This design was run with a modified .lib file in place of the original IHP SG13G2 PDK's. Gate delays, capacitances and power were changed (see the excerpt below), so these are not the results of the original IHP SG13G2. The PDK's .lef, .gds and wire RC files are unchanged.

### src/rtl/imem_fetch.sv
// imem_fetch: loadable DEPTH_WORDS x 32-bit instruction memory with a
// valid/ready fetch port returning {pc, instr, is_c, err}.
// Build option: define IMEM_RVC_EN to accept halfword PCs (RV32C), including
// 32-bit instructions that straddle a word boundary (extra SPLIT cycle).
// With IMEM_RVC_EN undefined every fetch completes in one cycle, words are
// returned whole and any pc[1:0] != 0 is reported as an error.
module imem_fetch #(
  parameter int DEPTH_WORDS = 64,
  parameter int PC_W        = 32
) (
  input  logic            clk,
  input  logic            reset,
  input  logic            ld_en,
  input  logic [PC_W-1:0] ld_addr,
  input  logic [31:0]     ld_data,
  input  logic            req_valid,
  output logic            req_ready,
  input  logic [PC_W-1:0] req_pc,
  output logic            rsp_valid,
  input  logic            rsp_ready,
  output logic [PC_W-1:0] rsp_pc,
  output logic [31:0]     rsp_instr,
  output logic            rsp_is_c,
  output logic            rsp_err
);

  localparam int IDX_W = $clog2(DEPTH_WORDS);

  // Handshake: a transfer happens on a rising edge where valid and ready are
  // both high. The request side is ready when no response is held or the held
  // response leaves on the same edge; a held response (rsp_valid=1) keeps all
  // rsp_* stable until rsp_ready is seen high.

`ifdef IMEM_RVC_EN
  typedef enum logic [1:0] {
    IDLE  = 2'd0,
    RESP  = 2'd1,
    SPLIT = 2'd2
  } state_t;
`else
  typedef enum logic [1:0] {
    IDLE  = 2'd0,
    RESP  = 2'd1
  } state_t;
`endif

  state_t state, state_d;

  logic [31:0]     mem [DEPTH_WORDS];

  logic [PC_W-1:0] pc_d;
  logic [31:0]     instr_d;
  logic            is_c_d;
  logic            err_d;

  logic            accept;
  logic            req_bad;
  logic [IDX_W-1:0] req_idx;
  logic [IDX_W-1:0] ld_idx;
  logic [31:0]     req_word;
  logic            unused_ld_low;

`ifdef IMEM_RVC_EN
  // Low half of a straddling instruction and the index of the word that
  // carries its high half; the extra index bit flags running off the end.
  logic [15:0]     split_half, half_d;
  logic [IDX_W:0]  split_idx, sidx_d;
  logic [31:0]     split_word;
`endif

  // An address is in range when nothing is set above the word-index field.
  function automatic logic in_range(input logic [PC_W-1:0] a);
    return (a >> (IDX_W + 2)) == '0;
  endfunction

  assign req_idx       = req_pc[IDX_W+1:2];
  assign ld_idx        = ld_addr[IDX_W+1:2];
  assign req_word      = mem[req_idx];
  assign unused_ld_low = ^ld_addr[1:0];

`ifdef IMEM_RVC_EN
  assign req_bad    = req_pc[0] || !in_range(req_pc);
  assign split_word = mem[split_idx[IDX_W-1:0]];
`else
  assign req_bad    = (req_pc[1:0] != 2'b00) || !in_range(req_pc);
`endif

  assign req_ready = (state == IDLE) || ((state == RESP) && rsp_ready);
  assign accept    = req_valid && req_ready;
  assign rsp_valid = (state == RESP);

  // Program-load port; reset clears the whole array, out-of-range loads drop.
  always_ff @(posedge clk) begin
    if (reset) begin
      for (int i = 0; i < DEPTH_WORDS; i++) mem[i] <= '0;
    end else if (ld_en && in_range(ld_addr)) begin
      mem[ld_idx] <= ld_data;
    end
  end

  // State and response registers.
  always_ff @(posedge clk) begin
    if (reset) begin
      state      <= IDLE;
      rsp_pc     <= '0;
      rsp_instr  <= '0;
      rsp_is_c   <= 1'b0;
      rsp_err    <= 1'b0;
`ifdef IMEM_RVC_EN
      split_half <= '0;
      split_idx  <= '0;
`endif
    end else begin
      state      <= state_d;
      rsp_pc     <= pc_d;
      rsp_instr  <= instr_d;
      rsp_is_c   <= is_c_d;
      rsp_err    <= err_d;
`ifdef IMEM_RVC_EN
      split_half <= half_d;
      split_idx  <= sidx_d;
`endif
    end
  end

  // Next-state and next-response decode.
  always_comb begin
    state_d = state;
    pc_d    = rsp_pc;
    instr_d = rsp_instr;
    is_c_d  = rsp_is_c;
    err_d   = rsp_err;
`ifdef IMEM_RVC_EN
    half_d  = split_half;
    sidx_d  = split_idx;
`endif
    case (state)
      IDLE, RESP: begin
        if (accept) begin
          state_d = RESP;
          pc_d    = req_pc;
          instr_d = '0;
          is_c_d  = 1'b0;
          err_d   = 1'b0;
          if (req_bad) begin
            err_d = 1'b1;
`ifdef IMEM_RVC_EN
          end else if (req_pc[1]) begin
            // Upper half of the word starts the instruction.
            if (req_word[17:16] != 2'b11) begin
              is_c_d  = 1'b1;
              instr_d = {16'h0, req_word[31:16]};
            end else begin
              half_d  = req_word[31:16];
              sidx_d  = {1'b0, req_idx} + {{IDX_W{1'b0}}, 1'b1};
              state_d = SPLIT;
            end
          end else if (req_word[1:0] != 2'b11) begin
            is_c_d  = 1'b1;
            instr_d = {16'h0, req_word[15:0]};
          end else begin
            instr_d = req_word;
`else
          end else begin
            instr_d = req_word;
`endif
          end
        end else if ((state == RESP) && rsp_ready) begin
          state_d = IDLE;
        end
      end
`ifdef IMEM_RVC_EN
      SPLIT: begin
        // Second half comes from the next word, read one cycle after accept.
        state_d = RESP;
        is_c_d  = 1'b0;
        if (split_idx[IDX_W]) begin
          err_d   = 1'b1;
          instr_d = '0;
        end else begin
          err_d   = 1'b0;
          instr_d = {split_word[15:0], split_half};
        end
      end
`endif
      default: state_d = IDLE;
    endcase
  end

endmodule

### config.mk
export PLATFORM = ihp-sg13g2
export DESIGN_NAME = imem_fetch
export DESIGN_NICKNAME = d
export VERILOG_FILES = /design/src/rtl/imem_fetch.sv
export SDC_FILE = /design/constraint.sdc
export NUM_CORES = 2
export LEC_CHECK = 0
export ABC_AREA = 1
export BUFFER_PORTS_ARGS = -buffer_cell sg13g2_buf_2
export CAP_MARGIN = 20
export CORE_MARGIN = 20
export CORE_UTILIZATION = 35
export DETAILED_ROUTE_END_ITERATION = 12
export LIB_FILES = /design/modified/sg13g2_stdcell_typ_1p20V_25C.lib
export PLACE_DENSITY = 0.6
export SYNTH_ARGS = -nofsm -noshare
export SYNTH_HDL_FRONTEND = slang
export SYNTH_SLANG_ARGS = --single-unit
### constraint.sdc
create_clock -name clk -period 0.94 [get_ports clk]
set_input_delay 0.047 -clock clk [delete_from_list [all_inputs] [get_ports clk]]
set_output_delay 0.047 -clock clk [all_outputs]
set_load 0.05 [all_outputs]
### ihp-sg13g2_excerpts/config.mk
# From ihp-sg13g2/config.mk (excerpt)
# A value set with ?= is a default, which the design's own settings replace.
export DONT_USE_CELLS += \
sg13g2_lgcp_1 \
sg13g2_sighold \
sg13g2_slgcp_1 \
sg13g2_dfrbp_2
export IO_PLACER_V ?= Metal2
export IO_PLACER_H ?= Metal3
export CORE_MARGIN ?= 17.5
export PLACE_DENSITY ?= 0.65
export MIN_ROUTING_LAYER    ?= Metal2
export MAX_ROUTING_LAYER    ?= Metal5
### ihp-sg13g2_excerpts/tech.lef
# From ihp-sg13g2/lef/sg13g2_tech.lef (excerpt)
LAYER Metal1
  TYPE ROUTING ;
  DIRECTION HORIZONTAL ;
  PITCH 0.42 ;
  WIDTH 0.16 ;
END Metal1
LAYER Metal2
  TYPE ROUTING ;
  DIRECTION VERTICAL ;
  PITCH 0.48 ;
  WIDTH 0.20 ;
END Metal2
LAYER Metal3
  TYPE ROUTING ;
  DIRECTION HORIZONTAL ;
  PITCH 0.42 ;
  WIDTH 0.20 ;
END Metal3
LAYER Metal4
  TYPE ROUTING ;
  DIRECTION VERTICAL ;
  PITCH 0.48 ;
  WIDTH 0.20 ;
END Metal4
LAYER Metal5
  TYPE ROUTING ;
  DIRECTION HORIZONTAL ;
  PITCH 0.42 ;
  WIDTH 0.20 ;
END Metal5
# From ihp-sg13g2/lef/sg13g2_stdcell.lef (excerpt)
SITE CoreSite
  CLASS CORE ;
  SIZE 0.48 BY 3.78 ;
END CoreSite
### ihp-sg13g2_excerpts/setRC.tcl
# From ihp-sg13g2/setRC.tcl (excerpt)
# kohm/um and pF/um, for estimates until the routed wires are extracted.
set_layer_rc -layer Metal2 -resistance 2.53519E-03 -capacitance 1.69121E-04
set_layer_rc -layer Metal3 -resistance 1.54329E-03 -capacitance 1.82832E-04
set_layer_rc -layer Metal4 -resistance 6.31424E-04 -capacitance 1.66454E-04
set_layer_rc -layer Metal5 -resistance 6.84051E-04 -capacitance 8.57431E-05
set_wire_rc -signal -resistance 2.07259E-03 -capacitance 1.73072E-04
set_wire_rc -clock -resistance 2.48603E-03 -capacitance 1.44812E-04
### ihp-sg13g2_excerpts/modified/cells.lib
/* modified .lib (not the original values) */
/* An excerpt, not the whole library; the values are the modified ones that the flow read. Cells:
   for some kinds of gate, the type with the most instances after synthesis. It also covers part of
   the worst setup path after synthesis. Delay tables are given for some arcs of that path, cut to
   the rows and columns near its slews and loads. Further tables are examples, with their first few
   index points only. Other cells, attributes and tables are omitted. */
/* /design/modified/sg13g2_stdcell_typ_1p20V_25C.lib (modified) */
library (sg13g2_stdcell_typ_1p20V_25C) {
  delay_model : table_lookup;
  capacitive_load_unit (1,pf);
  leakage_power_unit : "1pW";
  time_unit : "1ns";
  voltage_unit : "1V";
  nom_voltage : 1.2;
  power_lut_template (POWER_7x7ds1) {
    variable_1 : input_transition_time;
    variable_2 : total_output_net_capacitance;
  }
  lu_table_template (TIMING_DELAY_7x7ds1) {
    variable_1 : input_net_transition;
    variable_2 : total_output_net_capacitance;
  }
  power_lut_template (passive_POWER_7x1ds1) {
    variable_1 : input_transition_time;
  }
  cell (sg13g2_a21oi_1) {
    area : 9.072;
    pin (Y) {
      direction : "output";
      function : "!((A1*A2)+B1)";
      timing () {
        related_pin : "A1";
        timing_sense : negative_unate;
        timing_type : combinational;
        cell_fall (TIMING_DELAY_7x7ds1) {
          index_1 ("0.0186, 0.0966, 0.174");
          index_2 ("0.001, 0.0234, 0.039");
          values ( \
            "0.0229026, 0.0778807, 0.115016", \
            "0.0398069, 0.102246, 0.139717", \
            "0.0503825, 0.123677, 0.163232" \
          );
        }
      }
    }
    pin (A1) {
      direction : "input";
      capacitance : 0.00289336;
      rise_capacitance : 0.00286648;
      fall_capacitance : 0.00292024;
    }
    pin (A2) {
      direction : "input";
      capacitance : 0.00292751;
      rise_capacitance : 0.00297199;
      fall_capacitance : 0.00288303;
    }
    pin (B1) {
      direction : "input";
      capacitance : 0.00276316;
      rise_capacitance : 0.00283085;
      fall_capacitance : 0.00269548;
    }
  }
  cell (sg13g2_a21oi_2) {
    area : 14.5152;
    cell_leakage_power : 377.761;
    pin (Y) {
      direction : "output";
      function : "!((A1*A2)+B1)";
      internal_power () {
        related_pin : "B1";
        rise_power (POWER_7x7ds1) {
          index_1 ("0.0186, 0.0966, 0.174");
          index_2 ("0.001, 0.0468, 0.078");
          values ( \
            "0.0047034, 0.00578545, 0.00569726", \
            "0.00468886, 0.00531742, 0.00526138", \
            "0.00518541, 0.00505816, 0.00521412" \
          );
        }
      }
    }
    pin (A1) {
      direction : "input";
      capacitance : 0.00558052;
      rise_capacitance : 0.00552779;
      fall_capacitance : 0.00563324;
    }
    pin (A2) {
      direction : "input";
      capacitance : 0.00583707;
      rise_capacitance : 0.00592451;
      fall_capacitance : 0.00574963;
    }
    pin (B1) {
      direction : "input";
      capacitance : 0.00541451;
      rise_capacitance : 0.00555038;
      fall_capacitance : 0.00527862;
    }
  }
  cell (sg13g2_and2_1) {
    area : 9.072;
    cell_leakage_power : 216.048;
    pin (X) {
      direction : "output";
      function : "(A*B)";
      timing () {
        related_pin : "A";
        timing_sense : positive_unate;
        timing_type : combinational;
        cell_rise (TIMING_DELAY_7x7ds1) {
          index_1 ("0.0186, 0.0966, 0.174");
          index_2 ("0.001, 0.0234, 0.039");
          values ( \
            "0.0457453, 0.0932066, 0.123362", \
            "0.0679562, 0.116089, 0.146192", \
            "0.0825316, 0.131235, 0.161493" \
          );
        }
      }
    }
    pin (A) {
      direction : "input";
      capacitance : 0.0020849;
      rise_capacitance : 0.00208638;
      fall_capacitance : 0.00208341;
    }
    pin (B) {
      direction : "input";
      capacitance : 0.00207962;
      rise_capacitance : 0.00212339;
      fall_capacitance : 0.00203585;
    }
  }
  cell (sg13g2_buf_16) {
    area : 45.36;
    cell_leakage_power : 2452.14;
    pin (X) {
      direction : "output";
      function : "A";
      internal_power () {
        related_pin : "A";
        rise_power (POWER_7x7ds1) {
          index_1 ("0.0186, 0.0966, 0.174");
          index_2 ("0.001, 0.3744, 0.624");
          values ( \
            "0.0886295, 0.0986299, 0.0992965", \
            "0.0872358, 0.094177, 0.0964806", \
            "0.0886555, 0.0926558, 0.0933453" \
          );
        }
      }
    }
    pin (A) {
      direction : "input";
      capacitance : 0.0161974;
      rise_capacitance : 0.016469;
      fall_capacitance : 0.0159258;
    }
  }
  cell (sg13g2_buf_2) {
    area : 9.072;
    pin (X) {
      direction : "output";
      function : "A";
      timing () {
        related_pin : "A";
        timing_sense : positive_unate;
        timing_type : combinational;
        cell_rise (TIMING_DELAY_7x7ds1) {
          index_1 ("0.0186, 0.0966, 0.174");
          index_2 ("0.001, 0.0468");
          values ( \
            "0.0414905, 0.0933895", \
            "0.0691962, 0.121895", \
            "0.0871224, 0.140917" \
          );
        }
      }
    }
    pin (A) {
      direction : "input";
      capacitance : 0.0024883;
      rise_capacitance : 0.00252985;
      fall_capacitance : 0.00244674;
    }
  }
  cell (sg13g2_dfrbpq_1) {
    area : 48.9888;
    cell_leakage_power : 612.619;
    pin (Q) {
      direction : "output";
      function : "IQ";
      timing () {
        related_pin : "CLK";
        timing_sense : non_unate;
        timing_type : rising_edge;
        cell_fall (TIMING_DELAY_7x7ds1) {
          index_1 ("0.0186, 0.0966");
          index_2 ("0.0234, 0.039, 0.0648, 0.108");
          values ( \
            "0.131744, 0.153551, 0.189541, 0.249765", \
            "0.155517, 0.17741, 0.213382, 0.273511" \
          );
        }
      }
    }
    pin (CLK) {
      direction : "input";
      capacitance : 0.00268659;
      rise_capacitance : 0.00288027;
      fall_capacitance : 0.00246063;
      internal_power () {
        rise_power (passive_POWER_7x1ds1) {
          index_1 ("0.0186, 0.0966, 0.174");
          values ( \
            "0.0134771, 0.0130058, 0.013038" \
          );
        }
      }
    }
    pin (D) {
      direction : "input";
      capacitance : 0.00137703;
      rise_capacitance : 0.00136724;
      fall_capacitance : 0.00138683;
    }
    pin (RESET_B) {
      direction : "input";
      capacitance : 0.00493406;
      rise_capacitance : 0.00494369;
      fall_capacitance : 0.00492603;
    }
    ff (IQ,IQN) {
      clear : "RESET_B'";
      clocked_on : "CLK";
      next_state : "D";
    }
  }
  cell (sg13g2_inv_1) {
    area : 5.4432;
    cell_leakage_power : 69.9336;
    pin (Y) {
      direction : "output";
      function : "!(A)";
      timing () {
        related_pin : "A";
        timing_sense : negative_unate;
        timing_type : combinational;
        cell_rise (TIMING_DELAY_7x7ds1) {
          index_1 ("0.0966, 0.174");
          index_2 ("0.001, 0.0234");
          values ( \
            "0.02151, 0.0687847", \
            "0.026708, 0.0869562" \
          );
        }
      }
    }
    pin (A) {
      direction : "input";
      capacitance : 0.00194987;
      rise_capacitance : 0.00198506;
      fall_capacitance : 0.00191468;
    }
  }
  cell (sg13g2_nand2_1) {
    area : 7.2576;
    cell_leakage_power : 86.9328;
    pin (Y) {
      direction : "output";
      function : "!(A*B)";
      timing () {
        related_pin : "A";
        timing_sense : negative_unate;
        timing_type : combinational;
        cell_fall (TIMING_DELAY_7x7ds1) {
          index_1 ("0.0186, 0.0966");
          index_2 ("0.001, 0.0234");
          values ( \
            "0.0307523, 0.126625", \
            "0.0539898, 0.168911" \
          );
        }
      }
    }
    pin (A) {
      direction : "input";
      capacitance : 0.00236646;
      rise_capacitance : 0.00240066;
      fall_capacitance : 0.00233226;
    }
    pin (B) {
      direction : "input";
      capacitance : 0.00244206;
      rise_capacitance : 0.00253874;
      fall_capacitance : 0.00234536;
    }
  }
  cell (sg13g2_nor2_1) {
    area : 7.2576;
    cell_leakage_power : 97.8497;
    pin (Y) {
      direction : "output";
      function : "!(A+B)";
      timing () {
        related_pin : "B";
        timing_sense : negative_unate;
        timing_type : combinational;
        cell_fall (TIMING_DELAY_7x7ds1) {
          index_1 ("0.0186, 0.0966, 0.174");
          index_2 ("0.001, 0.0234");
          values ( \
            "0.0129438, 0.043507", \
            "0.0254859, 0.0706708", \
            "0.0321807, 0.0909526" \
          );
        }
      }
    }
    pin (A) {
      direction : "input";
      capacitance : 0.00291905;
      rise_capacitance : 0.00289169;
      fall_capacitance : 0.00294641;
    }
    pin (B) {
      direction : "input";
      capacitance : 0.0028023;
      rise_capacitance : 0.00287306;
      fall_capacitance : 0.00273153;
    }
  }
  cell (sg13g2_o21ai_1) {
    area : 9.072;
    cell_leakage_power : 216.554;
    pin (Y) {
      direction : "output";
      function : "!((A1+A2)*B1)";
      timing () {
        related_pin : "A1";
        timing_sense : negative_unate;
        timing_type : combinational;
        cell_rise (TIMING_DELAY_7x7ds1) {
          index_1 ("0.0186, 0.0966, 0.174");
          index_2 ("0.001, 0.0234, 0.039");
          values ( \
            "0.0541416, 0.181138, 0.268097", \
            "0.0772321, 0.207386, 0.294574", \
            "0.092246, 0.22985, 0.317357" \
          );
        }
      }
    }
    pin (A1) {
      direction : "input";
      capacitance : 0.00259609;
      rise_capacitance : 0.00266742;
      fall_capacitance : 0.00252477;
    }
    pin (A2) {
      direction : "input";
      capacitance : 0.00257226;
      rise_capacitance : 0.00271621;
      fall_capacitance : 0.00242832;
    }
    pin (B1) {
      direction : "input";
      capacitance : 0.00247142;
      rise_capacitance : 0.00254071;
      fall_capacitance : 0.00240212;
    }
  }
  cell (sg13g2_tiehi) {
    area : 7.2576;
    cell_leakage_power : 90.5831;
    pin (L_HI) {
      direction : "output";
      function : "1";
    }
  }
}
(results with the modified .lib)
# --- The excerpt's cells in the synthesized netlist ---
synth_cell_usage:
  columns: ["cell", "n", "total_area_um2"]
  rows:
  - ["inv_1", 2665, 14506.1]
  - ["nor2_1", 2452, 17795.6]
  - ["dfrbpq_1", 2114, 103562.3]
  - ["a21oi_2", 1557, 22600.2]
  - ["a21oi_1", 1293, 11730.1]
  - ["buf_16", 393, 17826.5]
  - ["o21ai_1", 143, 1297.3]
  - ["buf_2", 112, 1016.1]
  - ["nand2_1", 49, 355.6]
  - ["and2_1", 5, 45.4]
  - ["tiehi", 1, 7.3]
  - ["other types (17)", 3913, 43544.5]
  - ["total", 14697, 234286.9]

# --- Slew, load and delay along the worst setup path after synthesis ---
# No wires, ideal clock.
synth_launch:
  kind: "register to register"
  launch_clock_arrival_ns: 0.0000
synth_path_arcs:
  columns: ["cell", "pins", "edge_in_out", "in_slew_ns", "output_load_pF", "arc_delay_ns"]
  rows:
  - ["dfrbpq_1", "CLK -> Q", "rise -> fall", 0.0000, 0.0519, 0.1659]
  - ["inv_1", "A -> Y", "fall -> rise", 0.1031, 0.0029, 0.0260]
  - ["nor2_1", "B -> Y", "rise -> fall", 0.0200, 0.0046, 0.0182]
  - ["nor2_1", "B -> Y", "fall -> rise", 0.0132, 0.0025, 0.0253]
  - ["buf_2", "A -> X", "rise -> rise", 0.0228, 0.0067, 0.0494]
  - ["inv_1", "A -> Y", "rise -> fall", 0.0194, 0.0034, 0.0138]
  - ["buf_4", "A -> X", "fall -> fall", 0.0094, 0.0176, 0.0515]
  - ["nor4_1", "B -> Y", "fall -> rise", 0.0209, 0.0024, 0.0758]
  - ["nand2_1", "A -> Y", "rise -> fall", 0.0641, 0.0034, 0.0556]
  - ["buf_4", "A -> X", "fall -> fall", 0.0410, 0.0324, 0.0703]
  - ["buf_8", "A -> X", "fall -> fall", 0.0295, 0.0287, 0.0577]
  - ["a21oi_1", "B1 -> Y", "fall -> rise", 0.0197, 0.0029, 0.0324]
  - ["a21oi_1", "A1 -> Y", "rise -> fall", 0.0302, 0.0027, 0.0298]
  - ["nor2_1", "B -> Y", "fall -> rise", 0.0226, 0.0014, 0.0229]
synth_capture:
  arrival_ns: 0.6945
  required_time_ns: 0.8668
  path_slack_ns: 0.1724

(results with the modified .lib)
==> run metrics <==
nature of the critical path endpoint flop; Arr. time, crit path between 1000 and 1500 ps; RR Startpoint state[0]; # port buffers roughly 170; Fmax between 900 and 1000 MHz; Pwr Total around 270 mW; Core Area 0.665 mm²; post-DR vias/cell ~5.4; synthesis-to-finish area growth 16.8%; # IOs approximately 170; Final Hold Viols 0; num rows roughly 220; startpoint class of the critical path input port; hold path startpoint mem[6][4]; synthesized area 0.234 mm²; Mapped Cells 14,697; drt first pass iters 5; first-pass GRT wire length 846,000 µm; WL/cell 31.6 µm; placed cell area 0.254 mm²; clock skew 13.0 ps; via count between 100k and 150k; DIE WIDTH between 800 and 900 µm; Max Root-Sink Buffers 4; clock buffer count from CTS about 340; TritonCTS clock tree built; worst reg2reg path depth 10; Max IR drop VDD approximately 48,000 µV; status finished, violations left; pwr dens between 900 and 1000 mW/mm²; Worst Setup SP ld_addr[6]; initial antenna violation count 23; Sink Count ~2,100; Post-route DRC 0; grt ovf 0; sequential area share after synthesis 0.442; DRT iter0 DRCs between 5,000 and 6,000; Final Worst Setup Slack -139 ps; share of the synthesized area in the top cell type 0.442; Reg2Reg Setup Slack around 40 ps; clock latency on the worst-skew pair between 300 and 400 ps; critical path type in -> reg; critical path peak fanout 8; most common library cells after synthesis inv_1 (2,665), nor2_1 (2,452), dfrbpq_1 (2,114); share of layout cells above drive strength 1 0.293; Hold Path Class reg -> reg; Max Cap Violations 0; top-count cell post-synth inv_1; Final ANT Viol Nets 0; leakage power approximately 40,000 nW; # nets final between 15,000 and 20,000; synth top area cells dfrbpq_1 (44%), a21oi_2 (9.6%), buf_16 (7.6%), nor2_1 (7.6%), nor2_2 (6.7%); GRT Util Overall 0.100; Setup Viol. Count Final 407; vias in the first global route between 100k and 150k; final instance area 0.274 mm²; Tapcell Cnt 0; Reg clk slew, reported paths 20 ps; Hold Crit Depth 2; flops & latches, synth 2,114; r2r endpoint rsp_pc[18]; yosys warns 1; failing checks setup timing; Avg Inst Size Synth between 15 and 20 µm²; hpwl dp around 460,000 µm; global placement routability congestion a little under 0.5; Least-Margin Pin Slew between 400 and 500 ps; Final Cycle Share 1.15; post-route minimum period roughly 1100 ps; CP required approximately 1200 ps; full die area between 0.7 and 0.8 mm²; Slew Viols, Final 0; postcts setup bufs 0; htree depth 6; WHS Endpoint mem[6][4]; utilization after layout 0.412; pins over their fanout limit 0; largest net degree at the start of global routing 9; ys flop type dfrbpq_1; Slew headroom 0.836; cell taking the most area after synthesis dfrbpq_1; RSZ-0062 raised after global routing yes; Initial Util 0.352; height of the die ~860 µm; root buf cell buf_16; post-synthesis cell type count 28; drt total wl roughly 600,000 µm
[cells by family after synthesis]
family          share of synthesized area
simple gates                        0.203
flops                               0.442
compound gates                      0.154
other cells                     0.0000620
buf+inv                             0.201
[flip-flops by register name, indices dropped and copies added, names as in the netlist]
signal and cells:
rsp_instr 32, rsp_err 1, rsp_pc 32, mem 2048, state 1
[critical path: stages]
cell,delay [ps]
dlygate4sd3_1,330
buf_2,90
nor2_1,20
inv_1,20
dlygate4sd3_1,280
nor4_2,20
inv_2,70
nor2_2,30
nor2_2,190
buf_4,160
a21oi_1,40
inv_1,20
[layer usage]
| metal | global-route usage | part of all wire | routed length, µm | vias to the layer above |
|---|---|---|---|---|
| Metal1 | - | - | - | 52774 |
| Metal2 | 0.234 | 0.50 | 296000 | 46894 |
| Metal3 | 0.171 | 0.46 | 275000 | 2417 |
| Metal4 | 0.00176 | 0.036 | 21400 | 41 |
| Metal5 | 0 | 0.00060 | 357 | - |
[cell type report]
| class | count | area, µm² |
|---|---|---|
| clock buffer | 394 | 17900 |
| multi-input combinational | 8478 | 84000 |
| antenna | 3 | 16.3 |
| timing repair buffer | 2789 | 36900 |
| fill | 41067 | 391000 |
| tie | 2115 | 15300 |
| sequential | 2114 | 104000 |
| inverter | 2856 | 15900 |
[placed cells by master, fill, tap and decap left out, types with 10 or more instances in the layout]
cell	Yosys	layout
buf_16	393	395
a21oi_1	1293	1281
inv_2	190	191
dfrbpq_1	2114	2104
dlygate4sd3_1	0	108
nor3_2	0	18
buf_8	331	704
nand2_1	49	48
nor2b_1	359	357
o21ai_1	143	143
nand2b_1	11	11
a22oi_1	30	30
dfrbpq_2	0	10
tiehi	1	2114
inv_1	2665	2664
buf_1	206	848
nor2_2	1446	1459
nor3_1	1108	1090
buf_4	205	382
a21oi_2	1557	1569
buf_2	112	746
nor4_2	9	10
nor2_1	2452	2439
[where the power goes]
part           switching [mW]  internal [mW]  total, mW
Clock                    30.1           73.9        104
Sequential             0.0331            149        149
Combinational            10.3           6.90       17.2
Total                    40.5            230        270
[how the worst max path moves through the flow]
stage	endpoint	depth (start not counted)	slack [ps]
2_1_floorplan	rsp_instr[27]	13	170
3_3_place_gp	rsp_instr[7]	20	-750
3_5_place_dp	rsp_instr[7]	20	-720
4_1_cts	rsp_instr[29]	15	2
5_1_grt	rsp_pc[18]	10	-20
6_report	mem[8][4]	12	-140
[timing repair]
action,4_1_cts,5_1_grt
hold buffers,109,1
pin swaps,3,6
gates cloned,0,0
hold endpoints to repair,703,1
resized for setup,33,55
endpoints found under the setup margin,31,47
[metrics by stage]
step	worst slack, ps	TNS (ps)	hold slack (ps)	std cells
global route	-18.6	-45.1	0.893	18748
finish	-139	-23850	172	18749
detailed placement	-724	-269400	165	18245
global placement	-747	-267650	162	18236
floorplan	172	0	111	16810
CTS	1.94	0	0.264	18748
No activity file was read; power rests on OpenSTA's default activity.
